`src/rtl/cla_op_sequencer.sv`:
```
// ---------------------------------------------------------------------------
// cla_op_sequencer
//   Multi-cycle sequencer that time-shares one external 8-bit carry-lookahead
//   adder. It computes 16-bit ADD/SUB as two byte passes with chained carry,
//   and 8x8 unsigned MUL as MUL_STEPS shift-add passes.
//
// Ports
//   clk, rst_n           clock (rising edge), asynchronous active-low reset
//   req_valid/req_ready  request handshake; req_ready is 1 only in IDLE
//   req_op               00 ADD16, 01 SUB16, 10 MUL8, 11 reserved
//   req_a, req_b         16-bit operands (MUL uses [7:0])
//   rsp_valid/rsp_ready  response handshake
//   rsp_result           sum / difference / product
//   rsp_carry            ADD: carry-out; SUB: 1 = no borrow; MUL: 0
//   rsp_ovf              ADD/SUB: signed overflow; MUL: product > 255;
//                        reserved op: 1
//   add_a/add_b/add_ci   operands driven to the external adder
//   add_s/add_co         external adder result (combinational)
//
// Handshakes: a transfer happens on a rising edge where valid && ready are
// both high. The producer holds valid (and its payload) until that edge; the
// consumer may raise or lower ready freely. Here rsp_valid/result/flags are
// registered and stay frozen until the rsp handshake edge, and a request is
// only taken while IDLE, so request and response never overlap.
// ---------------------------------------------------------------------------
module cla_op_sequencer #(
  parameter int W         = 8,
  parameter int MUL_STEPS = 8
) (
  input  logic           clk,
  input  logic           rst_n,
  input  logic           req_valid,
  output logic           req_ready,
  input  logic [1:0]     req_op,
  input  logic [2*W-1:0] req_a,
  input  logic [2*W-1:0] req_b,
  output logic           rsp_valid,
  input  logic           rsp_ready,
  output logic [2*W-1:0] rsp_result,
  output logic           rsp_carry,
  output logic           rsp_ovf,
  output logic [W-1:0]   add_a,
  output logic [W-1:0]   add_b,
  output logic           add_ci,
  input  logic [W-1:0]   add_s,
  input  logic           add_co
);

  localparam int SW = $clog2(MUL_STEPS);

  localparam logic [1:0] OP_ADD = 2'b00;
  localparam logic [1:0] OP_SUB = 2'b01;
  localparam logic [1:0] OP_MUL = 2'b10;

  typedef enum logic [2:0] {
    S_IDLE = 3'd0,
    S_LO   = 3'd1,
    S_HI   = 3'd2,
    S_MUL  = 3'd3,
    S_DONE = 3'd4
  } state_t;

  state_t         state;
  logic [2*W-1:0] a_q;      // operand A as captured at accept
  logic [2*W-1:0] b_q;      // operand B, already inverted for SUB
  logic           cin_q;    // carry into the low byte (1 for SUB)
  logic           c_reg;    // carry from low byte into high byte
  logic [W-1:0]   res_lo;   // low byte of ADD/SUB result
  logic [W-1:0]   mul_hi;   // running partial product, upper half
  logic [W-1:0]   mul_lo;   // multiplier bits shifting out / product lower half
  logic [SW-1:0]  step;

  // One shift-add pass: {carry, sum, lo} shifted right by one. The top byte
  // becomes the new partial product and the sum's LSB enters lo.
  logic [2*W:0]   mul_shift;
  logic           hi_ovf;

  assign mul_shift = {add_co, add_s, mul_lo} >> 1;

  // Signed overflow: both addends share a sign and the sum sign differs.
  assign hi_ovf = (a_q[2*W-1] == b_q[2*W-1]) && (add_s[W-1] != a_q[2*W-1]);

  assign req_ready = (state == S_IDLE);

  // Adder operands are a pure function of registered state, so they are
  // stable for the whole cycle and zero whenever the adder is not in use.
  always_comb begin
    add_a  = '0;
    add_b  = '0;
    add_ci = 1'b0;
    case (state)
      S_LO: begin
        add_a  = a_q[W-1:0];
        add_b  = b_q[W-1:0];
        add_ci = cin_q;
      end
      S_HI: begin
        add_a  = a_q[2*W-1:W];
        add_b  = b_q[2*W-1:W];
        add_ci = c_reg;
      end
      S_MUL: begin
        add_a  = mul_hi;
        add_b  = mul_lo[0] ? a_q[W-1:0] : '0;
        add_ci = 1'b0;
      end
      default: ;
    endcase
  end

  always_ff @(posedge clk or negedge rst_n) begin
    if (!rst_n) begin
      state      <= S_IDLE;
      a_q        <= '0;
      b_q        <= '0;
      cin_q      <= 1'b0;
      c_reg      <= 1'b0;
      res_lo     <= '0;
      mul_hi     <= '0;
      mul_lo     <= '0;
      step       <= '0;
      rsp_valid  <= 1'b0;
      rsp_result <= '0;
      rsp_carry  <= 1'b0;
      rsp_ovf    <= 1'b0;
    end else begin
      case (state)
        S_IDLE: begin
          if (req_valid) begin
            a_q    <= req_a;
            // Subtraction is A + ~B + 1 through the same adder.
            b_q    <= (req_op == OP_SUB) ? ~req_b : req_b;
            cin_q  <= (req_op == OP_SUB);
            mul_hi <= '0;
            mul_lo <= req_b[W-1:0];
            step   <= '0;
            case (req_op)
              OP_ADD, OP_SUB: state <= S_LO;
              OP_MUL:         state <= S_MUL;
              default: begin
                // Reserved op: answer immediately with the error flag.
                state      <= S_DONE;
                rsp_valid  <= 1'b1;
                rsp_result <= '0;
                rsp_carry  <= 1'b0;
                rsp_ovf    <= 1'b1;
              end
            endcase
          end
        end

        S_LO: begin
          res_lo <= add_s;
          c_reg  <= add_co;
          state  <= S_HI;
        end

        S_HI: begin
          rsp_result <= {add_s, res_lo};
          rsp_carry  <= add_co;
          rsp_ovf    <= hi_ovf;
          rsp_valid  <= 1'b1;
          state      <= S_DONE;
        end

        S_MUL: begin
          mul_hi <= mul_shift[2*W-1:W];
          mul_lo <= mul_shift[W-1:0];
          step   <= step + 1'b1;
          if (step == SW'(MUL_STEPS - 1)) begin
            rsp_result <= mul_shift[2*W-1:0];
            rsp_carry  <= 1'b0;
            rsp_ovf    <= |mul_shift[2*W-1:W];
            rsp_valid  <= 1'b1;
            state      <= S_DONE;
          end
        end

        S_DONE: begin
          if (rsp_ready) begin
            rsp_valid  <= 1'b0;
            rsp_result <= '0;
            rsp_carry  <= 1'b0;
            rsp_ovf    <= 1'b0;
            state      <= S_IDLE;
          end
        end

        default: state <= S_IDLE;
      endcase
    end
  end

endmodule

```
`config.mk`:
```
export PLATFORM = ihp-sg13g2
export DESIGN_NAME = cla_op_sequencer
export DESIGN_NICKNAME = d
export VERILOG_FILES = /design/src/rtl/cla_op_sequencer.sv
export SDC_FILE = /design/constraint.sdc
export NUM_CORES = 1
export LEC_CHECK = 0
export ABC_AREA = 1
export CAP_MARGIN = 0
export CORE_MARGIN = 35
export CORE_UTILIZATION = 34
export DETAILED_ROUTE_END_ITERATION = 10
export DONT_BUFFER_PORTS = 1
export SLEW_MARGIN = 10
export SYNTH_ARGS = -nofsm -noshare
export SYNTH_HDL_FRONTEND = slang
export SYNTH_SLANG_ARGS = --single-unit
```
`constraint.sdc`:
```
create_clock -name clk -period 1 [get_ports clk]
set_input_delay 0.05 -clock clk [delete_from_list [all_inputs] [get_ports clk]]
set_output_delay 0.05 -clock clk [all_outputs]
set_load 0.01 [all_outputs]
```
# After elaboration in Yosys (flattened, before gate mapping)
# Index checks and enable logic that the tools add are counted.
# totals
in_bits,47
elab_cells,72
output_inout_bits,37
ff_bits,83
# op_classes
eq_ne,13
reduce_logical,12
bitwise,1
mux,32
n_addsub,1
# ops
operator,n
$mux W16,5
$pmux W16 S4,1
$pmux W8 S3,2
$pmux W8 S2,2
$mux W8,3
$not A16 Y16,1
$pmux W3 S5,1
$mux W3,4
$pmux W1 S4,3
$pmux W3 S2,2
$mux W1,8
$ne A2 B2 Y1 const B,4
$reduce_or A8 Y1,1
$eq A3 B2 Y1 const B,2
$eq A3 B3 Y1 const B,2
$reduce_and A5 Y1,1
$reduce_and A2 Y1,2
$reduce_bool A4 Y1,1
$add A3 B1 Y3 const B,1
$eq A3 B1 Y1 const B,1
$logic_not A3 Y1,1
$reduce_and A3 Y1,1
$reduce_or A3 Y1,1
$eq A2 B1 Y1 const B,1
8 further kinds,8

# Depth between registers and ports, before layout
# Gate-level depths: netlist of run 1.
# depth
depth_word,5
depth_mapped,10
depth_no_buf,9

# Worst setup path before layout of run 1
# Ideal clock, no wire load.
# synth_timing
kind,flip-flop to flip-flop
from,register state[2]
to,register rsp_result[0]
t_arrival_ns,0.884
setup_slack_ns,-0.001
synth_period_minus_slack_ns,1.001
path_buffers,1
stages_incl_launch_ff,9
t_required_ns,0.884
setup_time_ns,0.116
path_cell_list,dfrbpq_1 -> nor3_1 -> nand2_1 -> nand2_1 -> nor2b_1 -> nand2_2 -> buf_8 -> nand2_1 -> nand2_1
# synth_via
elab_chain_cells,3
elab_cells_between_ends,11
cone_classes,eq/ne (7); mux (1); reduce/logical (3)
# synth_lines
element,line_no,text
"start, declared",63,state_t state;
"start signal, assigned",113,state <= S_IDLE;
"start signal, assigned",138,"OP_ADD, OP_SUB: state <= S_LO;"
"start signal, assigned",139,OP_MUL: state <= S_MUL;
$logic_not A3 Y1 *,n/a,
net req_ready,33,"output logic req_ready,"
$reduce_bool A4 Y1 (no line) or $ne A2 B2 Y1 (tied branches),n/a,
$reduce_and A5 Y1 (no line),n/a,
"end signal, assigned",159,"rsp_result <= {add_s, res_lo};"
"end signal, assigned",171,rsp_result <= mul_shift[2*W-1:0];
"end, declared",39,"output logic [2*W-1:0] rsp_result,"
# The timed path passes the listed nets; every way through them passes the cells marked *.
# A chain may end at the register's enable or synchronous reset.

# Final worst setup path of run 1
# layout_timing
from,register state[2]
to,output add_ci
# layout_via
elab_chain_cells,2
elab_cells_between_ends,3
cone_classes,eq/ne (2); mux (1)
# layout_lines
element,line_no,text
$eq A3 B2 Y1 or $eq A3 B1 Y1 (tied branches),91,case (state)
$pmux W1 S2 *,91,
"end, declared",44,"output logic add_ci,"
# Every way passes the cells marked *; elsewhere a longest branch is shown, timed or not.

==> run summary, run 1 <==
leakage power -> 723 nW
WL/cell -> 30.8 microns
Hold Slack -> -0.126 ns
count leader, synth -> nand2_1
min Tclk post-route -> 1.20 ns
area growth from synthesis to layout -> 46.2%
Via-to-Cell Ratio -> 6.01
Synth area leaders -> dfrbpq_1 (56%), nand2_1 (13%), o21ai_1 (5.0%)
antenna cells -> 0
worst reg-to-reg setup slack -> -0.10 ns
post-synth cell types -> 23
Die Ht -> 216 microns
Setup violations, final -> 123
post-synthesis cell count -> 457
Worst Reg-to-Reg Cells -> 8
CP Class -> reg2out
global-route wire length before repair -> 27500 microns
Metal3 WL -> 8070 microns
Port Buffer Count -> 0
final net count -> 652
Tapcells -> 0
Util after Layout -> 52.1%
Top Registers -> a_q (16), b_q (16), rsp_result (16)
Max transition margin -> 66.8%
final cycle utilization of the critical path -> 120%
Worst-Margin Slew -> 0.832 ns
total power -> 16.4 mW
number of CTS-inserted buffers -> 17
fmax -> 836 MHz
critical path arrival -> 1.15 ns
Max Slew Vio Count -> 0
synthesized area -> 7270 sq um
drt first pass iters -> 4
clk buf depth -> 2
YS warnings -> 1
share of cells above drive strength 1 -> 27.6%
Max Fanout on Critical Path -> 2
post-synthesis register bit count -> 83
worst r2r dst -> a_q[10]
pin count of the biggest net entering global routing -> 84
peak supply drop -> 21.4 mV
reg2reg start -> state[0]
residual DRC count -> 0
max-fanout violation count -> 2
post-route setup slack -> -0.196 ns
Synth top area share -> 55.9%
Fin. Hold Viols -> 54
RSZ-0062 raised after global routing -> yes
htree depth -> 4
GP Congestion -> 0.530
Final Skew -> 0.00893 ns
via count -> 3702
CTS tree -> built
clock sinks -> 83
Metal4 routed WL -> 365 microns
gr ovfl total -> 0
most area-hungry cell type in the Yosys netlist -> dfrbpq_1
Clk Latency, worst-skew pair -> 0.30 ns
DR iter-0 viols -> 188
Root Buffer -> buf_8
CTS clk-pin slew, worst paths -> 0.03 ns
Initial Util -> 35.6%
power density cells -> 1550 nW/um^2
syn_area_per_cell -> 15.9 sq um
CP Capture Type -> output port
sequential area share after synthesis -> 55.9%
CP Launch Type -> flop
violated checks -> negative hold slack, max-fanout violations, negative setup slack
Worst EP required -> 0.95 ns
syn nets -> 504
number of global-route vias before repair -> 3720
Post-Route WL -> 19000 microns
hpwl dp -> 13300 microns
status -> finished with violations
Tot GR Track Use -> 5.20%
wl on Metal2 -> 10500 microns
top cells by count, synth -> nand2_1 (134), dfrbpq_1 (83), o21ai_1 (40)
Die Wd -> 216 microns
dominant synthesized flop cell -> dfrbpq_1
number of routed nets with antenna violations -> 0
HP Class -> in2async
initial antenna violation count -> 0
IO Count -> 84
standard-cell row count -> 37
Setup TNS -> -7.61 ns
DIE AREA -> 46800 sq um
Core Box Area -> 20400 sq um
maxcap violations -> 0
-- timing repair --
item	CTS	global route
setup buffers	19	20
hold buffers	44	1
endpoints found under the hold margin	152	29
gates resized for setup	102	55
setup endpoints to repair	93	101
pin swaps	20	10
-- area by class of cell --
class | instances | area, sq um
Fill cell | 1073 | 9780
Sequential cell | 83 | 4070
Multi-Input combinational cell | 318 | 3100
Timing Repair Buffer | 151 | 2450
Clock buffer | 17 | 749
Inverter | 34 | 194
Clock inverter | 13 | 70.8
-- placed cells by master (no fill, tap or decap), types with 2 or more instances in the layout --
master,synthesis,routed
nand2_1,134,97
dfrbpq_1,83,80
dlygate4sd3_1,0,45
inv_1,33,44
buf_1,10,42
nand2_2,4,41
o21ai_1,40,40
buf_8,3,35
buf_16,0,25
nor2_2,4,21
buf_2,8,19
nand3_1,17,17
a22oi_1,16,16
nor2_1,33,16
a21oi_2,0,16
xor2_1,16,16
a21oi_1,28,12
nand2b_1,8,8
mux2_1,7,7
dfrbpq_2,0,3
nor3_2,0,2
inv_2,1,2
nor2b_1,4,2
nor2b_2,0,2
buf_4,1,2
-- stage by stage --
stage	instances	area [sq um]	setup WS, ns	hold slack (ns)
global placement	509	7860	-0.0711	0.155
detailed placement	509	7860	-0.106	0.155
finish	616	10600	-0.196	-0.126
global route	616	10600	-0.262	-0.0716
CTS	602	10200	-0.224	-0.0700
floorplan	457	7280	0.00340	0.147
-- worst max-delay path: stages, from the launching register on --
cell and delay (ns):
dfrbpq_2 0.18, buf_2 0.09, buf_8 0.08, nor3_2 0.12, buf_2 0.13, buf_8 0.08
buf_8 0.06, a21o_2 0.12
-- power by group --
part	internal, mW	switching, mW	total, mW
logic	2.98	2.54	5.51
registers	6.60	0.756	7.36
clock network	2.43	1.12	3.56
total	12.0	4.42	16.4
-- kinds of logic (layout without fill, tap and decap cells) --
logic type / Yosys count / after routing / synth area share (%)
buffers and inverters: 56 / 215 / 5.74
AND/OR/NAND/NOR: 209 / 209 / 22.2
XOR/XNOR: 16 / 16 / 3.19
flip-flops: 83 / 83 / 55.9
multiplexers: 7 / 7 / 1.75
AO/OA/AOI/OAI: 86 / 86 / 11.2
-- routing by layer --
layer,global-route usage [%],vias up,part of all wire [%]
Metal3,8.12,88,43
Metal1,-,1858,-
Metal5,0,-,0.037
Metal4,0,2,1.9
Metal2,13.2,1754,55
-- worst max path at each step --
stage,startpoint,to
final,state[2],add_ci
after CTS,state[2],add_b[4]
after floorplan,state[1],rsp_carry
after detailed placement,state[0],mul_lo[3]
after global placement,state[2],res_lo[5]
after global routing,state[2],add_b[3]
Power figures use the tool's default switching activity.
==> run 2: changes to the inputs <==
--- a/config.mk
+++ b/config.mk
@@ -11,6 +11,7 @@
 export CORE_UTILIZATION = 34
 export DETAILED_ROUTE_END_ITERATION = 10
 export DONT_BUFFER_PORTS = 1
+export HOLD_SLACK_MARGIN = 0.02
 export SLEW_MARGIN = 10
 export SYNTH_ARGS = -nofsm -noshare
 export SYNTH_HDL_FRONTEND = slang
==> run 2 against run 1 <==
The run ends with max-fanout violations, negative setup slack unresolved. Sequential power about the same. Global-route usage unchanged. Clock power about the same. Power up 0.23%. Design area up 0.85%. Flip-flop and latch count unchanged. First-iteration DRC count down 13%. Core utilization up 0.44 points. Wire length up 0.23%. Die area unchanged. Critical path depth unchanged. Combinational power up 0.9%. Critical path type unchanged. Largest power group unchanged.
==> run summary, run 2 (synthesis gave the netlist of run 1 again) <==
via count -> 3677
clock network power share -> 21.6%
filler instances -> 1067
Via-to-Cell Ratio -> 5.95
Gate power share -> 33.7%
final net count -> 654
Post-Route WL -> 19000 microns
Tot GR Track Use -> 5.20%
CTS tree -> built
Design Area, Final -> 10700 sq um
Worst Reg-to-Reg Cells -> 8
min Tclk post-route -> 1.20 ns
worst r2r dst -> a_q[10]
Area after DPL -> 7860 sq um
Die Ht -> 216 microns
DR iter-0 viols -> 163
clk buf depth -> 2
htree depth -> 4
Worst EP required -> 0.95 ns
global-route wire length before repair -> 27500 microns
most frequent cells in the layout -> nand2_1 (97), dfrbpq_1 (80), dlygate4sd3_1 (45)
Max Slew Vio Count -> 0
hpwl dp -> 13300 microns
RSZ-0062 raised after global routing -> yes
residual DRC count -> 0
critical path arrival -> 1.15 ns
commonest non-fill, non-tap cell in the layout -> nand2_1
Port Buffer Count -> 0
DIE AREA -> 46800 sq um
maxcap violations -> 0
CP Class -> reg2out
WL/cell -> 30.8 microns
Setup crit end -> add_ci
Die Wd -> 216 microns
power density cells -> 1540 nW/um^2
GP Congestion -> 0.530
pre-CTS setup slack -> -0.106 ns
post-route setup slack -> -0.196 ns
max-fanout violation count -> 3
number of routed nets with antenna violations -> 0
Net Switching -> 4.44 mW
sw frac -> 27.0%
CTS clk-pin slew, worst paths -> 0.03 ns
total power -> 16.5 mW
Max Fanout on Critical Path -> 2
IO Count -> 84
gr ovfl total -> 0
final cycle utilization of the critical path -> 120%
standard-cell row count -> 37
fmax -> 836 MHz
antenna cells -> 0
Top Registers -> a_q (16), b_q (16), rsp_result (16)
CP Capture Type -> output port
Initial Util -> 35.6%
Worst-Margin Slew -> 0.235 ns
worst reg-to-reg setup slack -> -0.10 ns
drt first pass iters -> 4
share of cells above drive strength 1 -> 27.8%
leakage power -> 720 nW
Root Buffer -> buf_8
Max transition margin -> 90.6%
Final Skew -> 0.00885 ns
clock sinks -> 83
Core Box Area -> 20400 sq um
pin count of the biggest net entering global routing -> 84
number of global-route vias before repair -> 3720
Clk Latency, worst-skew pair -> 0.30 ns
initial antenna violation count -> 0
worst setup path startpoint -> state[2]
number of CTS-inserted buffers -> 17
Fin. Hold Viols -> 0
reg2reg start -> state[0]
status -> finished with violations
Pint -> 12.0 mW
Reg power frac -> 44.7%
HP Class -> in2reg
Tapcells -> 0
Setup violations, final -> 94
area growth from synthesis to layout -> 47.5%
violated checks -> max-fanout violations, negative setup slack
peak supply drop -> 21.4 mV
CP Launch Type -> flop
run 2: cell types whose count changed in the layout (fill, tap and decap cells not counted), sizes merged:
cell | before | now
buf | 123 | 125
run 2: through the flow:
step / hold slack, ns / utilization, % / instances / setup TNS [ns]
after global placement: 0.155 / 38.5 / 509 / -2.67
after CTS: -0.0700 / 50.1 / 602 / -9.96
final: 0.0351 / 52.5 / 618 / -7.30
after global routing: 0.0910 / 52.5 / 618 / -12.41
after floorplan: 0.147 / - / 457 / 0
after detailed placement: 0.155 / 38.5 / 509 / -5.51
run 2: worst min path at each step:
| stage | start | to | cells after the start |
|---|---|---|---|
| after global routing | add_s[7] | rsp_ovf | 5 |
| final | add_s[7] | rsp_ovf | 5 |
| after floorplan | rst_n | a_q[0] | 0 |
| after CTS | rst_n | rsp_result[3] | 0 |
| after detailed placement | req_a[1] | a_q[1] | 2 |
| after global placement | req_a[1] | a_q[1] | 2 |
run 2: layout make-up:
class	instances	area (sq um)	share of cell area [%]
clock buffers	17	749	6.99
clock inverters	13	70.8	0.660
inverters	34	194	1.81
multi-input cells	318	3100	28.9
flip-flops and latches	83	4070	38.0
repair buffers	153	2540	23.7
run 2: worst max-delay path: stages (launching register included):
cell and delay (ns):
dfrbpq_2 0.18, buf_2 0.09, buf_8 0.08, nor3_2 0.12, buf_2 0.13, buf_8 0.08, buf_8 0.06, a21o_2 0.12
run 2: metal layers:
| metal | track usage [%] | vias to the layer above | routed length (microns) |
|---|---|---|---|
| Metal2 | 13.2 | 1720 | 10500 |
| Metal3 | 8.12 | 92 | 8110 |
| Metal4 | 0 | 2 | 439 |
| Metal5 | 0 | - | 7 |
| Metal1 | - | 1863 | - |
run 2: timing repair:
| item | in CTS | in global routing |
|---|---|---|
| resized for setup | 102 | 55 |
| hold endpoints to repair | 152 | 43 |
| setup endpoints to repair | 93 | 101 |
| hold buffers | 44 | 3 |
| gates cloned | 0 | 0 |
| pin swaps | 20 | 10 |
| setup buffers | 19 | 20 |
run 2: power groups by stage:
stage                     clock [mW]  combinational [mW]  sequential [mW]
final                           3.55                5.56             7.36
after global routing            3.71                6.02             7.49
after detailed placement           0                3.51             7.33
after global placement             0                3.43             7.32
after CTS                       3.58                4.82             7.36
after floorplan                    0                2.29             7.07
==> run 3: changes to the inputs <==
--- a/config.mk
+++ b/config.mk
@@ -12,6 +12,7 @@
 export DETAILED_ROUTE_END_ITERATION = 10
 export DONT_BUFFER_PORTS = 1
 export HOLD_SLACK_MARGIN = 0.02
+export REMOVE_ABC_BUFFERS = 1
 export SLEW_MARGIN = 10
 export SYNTH_ARGS = -nofsm -noshare
 export SYNTH_HDL_FRONTEND = slang
==> run 3 against run 2 <==
The run ends with negative hold slack, max-fanout violations, negative setup slack unresolved. Power is 3.6% lower. Sequential power is 1% lower. Sequential share of layout area is 0.99 points higher. Fmax is 7.4% lower. Worst setup slack worse by 0.096 ns. Critical path depth is 2 higher. Design area is 2.6% lower. Non-clock buffer count is 14 higher. Largest cell class unchanged.
==> run summary, run 3 (synthesis gave the netlist of run 1 again) <==
final cycle utilization of the critical path -> 129%
number of global-route vias before repair -> 3715
maxcap violations -> 0
peak supply drop -> 11.4 mV
DIE AREA -> 46800 sq um
filler instances -> 1131
fmax -> 774 MHz
WP buf/inv -> 5
Die Wd -> 216 microns
Die Ht -> 216 microns
antenna cells -> 0
Core Box Area -> 20400 sq um
Fin. Hold Viols -> 83
Initial Util -> 35.6%
Max transition margin -> 88.4%
CP max-delay cell -> dfrbpq_1
number of cells after detailed placement -> 529
wl on Metal2 -> 9820 microns
Worst Reg-to-Reg Cells -> 14
post-route setup slack -> -0.291 ns
Clk Latency, worst-skew pair -> 0.30 ns
GP Congestion -> 0.516
CP Capture Type -> output port
status -> finished with violations
max-fanout violation count -> 1
CP Class -> reg2out
area growth from synthesis to layout -> 43.6%
FF/Latch Area -> 4070 sq um
standard-cell row count -> 37
cell family with most CP delay -> buffers and inverters
Via-to-Cell Ratio -> 5.69
initial antenna violation count -> 0
Worst EP required -> 0.95 ns
crit-path max cell delay -> 0.18 ns
drt first pass iters -> 4
CTS clk-pin slew, worst paths -> 0.03 ns
Setup violations, final -> 88
htree depth -> 4
critical path depth -> 9
Final Skew -> 0.0147 ns
leakage power -> 719 nW
Hold Slack -> -0.134 ns
power density cells -> 1520 nW/um^2
most frequent cells in the layout -> nand2_1 (90), dfrbpq_1 (82), buf_1 (52)
commonest non-fill, non-tap cell in the layout -> nand2_1
Metal3 WL -> 8080 microns
critical path arrival -> 1.24 ns
clock sinks -> 83
Tot GR Track Use -> 4.98%
Post-Route WL -> 18200 microns
Metal4 routed WL -> 299 microns
hpwl dp -> 13300 microns
Multi-input gate area -> 2990 sq um
via count -> 3596
WL/cell -> 28.8 microns
Top Registers -> a_q (16), b_q (16), rsp_result (16)
Util after Layout -> 51.2%
Root Buffer -> buf_8
violated checks -> negative hold slack, max-fanout violations, negative setup slack
global-route wire length before repair -> 26400 microns
number of routed nets with antenna violations -> 0
Non-Filler Instances -> 632
share of cells above drive strength 1 -> 24.1%
Port Buffer Count -> 0
final net count -> 668
crit-path cells -> buf_2 > nand2_2 > buf_2 > nor2_2 > buf_1 > inv_2 > buf_8 > nor2b_2 > a21o_1
min Tclk post-route -> 1.29 ns
number of CTS-inserted buffers -> 17
Tapcells -> 0
CTS tree -> built
pin count of the biggest net entering global routing -> 84
gr ovfl total -> 0
Max Fanout on Critical Path -> 3
RSZ-0062 raised after global routing -> yes
DR iter-0 viols -> 151
CP Launch Type -> flop
crit-path most repeated cell -> buf_2
IO Count -> 84
Worst-Margin Slew -> 0.292 ns
residual DRC count -> 0
Max Slew Vio Count -> 0
clk buf depth -> 2
HP Class -> in2async
[run 3: area by class of cell]
| cell class | instances | share of cell area [%] |
|---|---|---|
| Sequential cell | 83 | 39.0 |
| Clock buffer | 17 | 7.18 |
| Timing Repair Buffer | 167 | 22.6 |
| Multi-Input combinational cell | 318 | 28.7 |
| Inverter | 34 | 1.91 |
| Clock inverter | 13 | 0.678 |
[run 3: power breakdown]
group	total (mW)	switching [mW]	internal [mW]
Combinational	5.05	2.38	2.67
Sequential	7.28	0.687	6.60
Clock	3.54	1.11	2.43
[run 3: per-stage QoR]
stage / power [mW] / TNS [ns] / area, sq um / hold WS, ns / worst slack (ns)
after floorplan: 9.07 / -52.82 / 7040 / 0.147 / -0.774
after global placement: 10.8 / -0.654 / 7950 / 0.154 / -0.0541
after detailed placement: 10.9 / -2.15 / 7950 / 0.156 / -0.0804
after CTS: 15.0 / -10.95 / 9830 / -0.109 / -0.277
after global routing: 16.7 / -19.66 / 10400 / -0.118 / -0.406
final: 15.9 / -11.50 / 10400 / -0.134 / -0.291
[run 3: worst paths after layout]
path | from | to | slack [ns]
min in group clk | req_op[1] | state[0] | 0.06
hold / removal | rst_n | a_q[2] | -0.13
hold reg to reg | res_lo[4] | res_lo[4] | 0.30
setup reg to reg | state[1] | rsp_ovf | -0.24
max in group asynchronous | rst_n | rsp_result[1] | 1.08
setup / recovery | state[1] | add_ci | -0.29
[run 3: layer usage]
metal / share of wire [%] / vias to the layer above / GRT usage, %
Metal5: 0 / - / 0
Metal4: 1.6 / 0 / 0.0272
Metal3: 44 / 68 / 8.21
Metal2: 54 / 1639 / 12.1
Metal1: - / 1889 / -
[run 3: what timing repair did]
action	CTS	global route
gates resized for setup	35	89
setup buffers	19	14
hold buffers	44	2
endpoints found under the hold margin	153	85
endpoints found under the setup margin	91	98
pin swaps	15	35
gates cloned	0	0
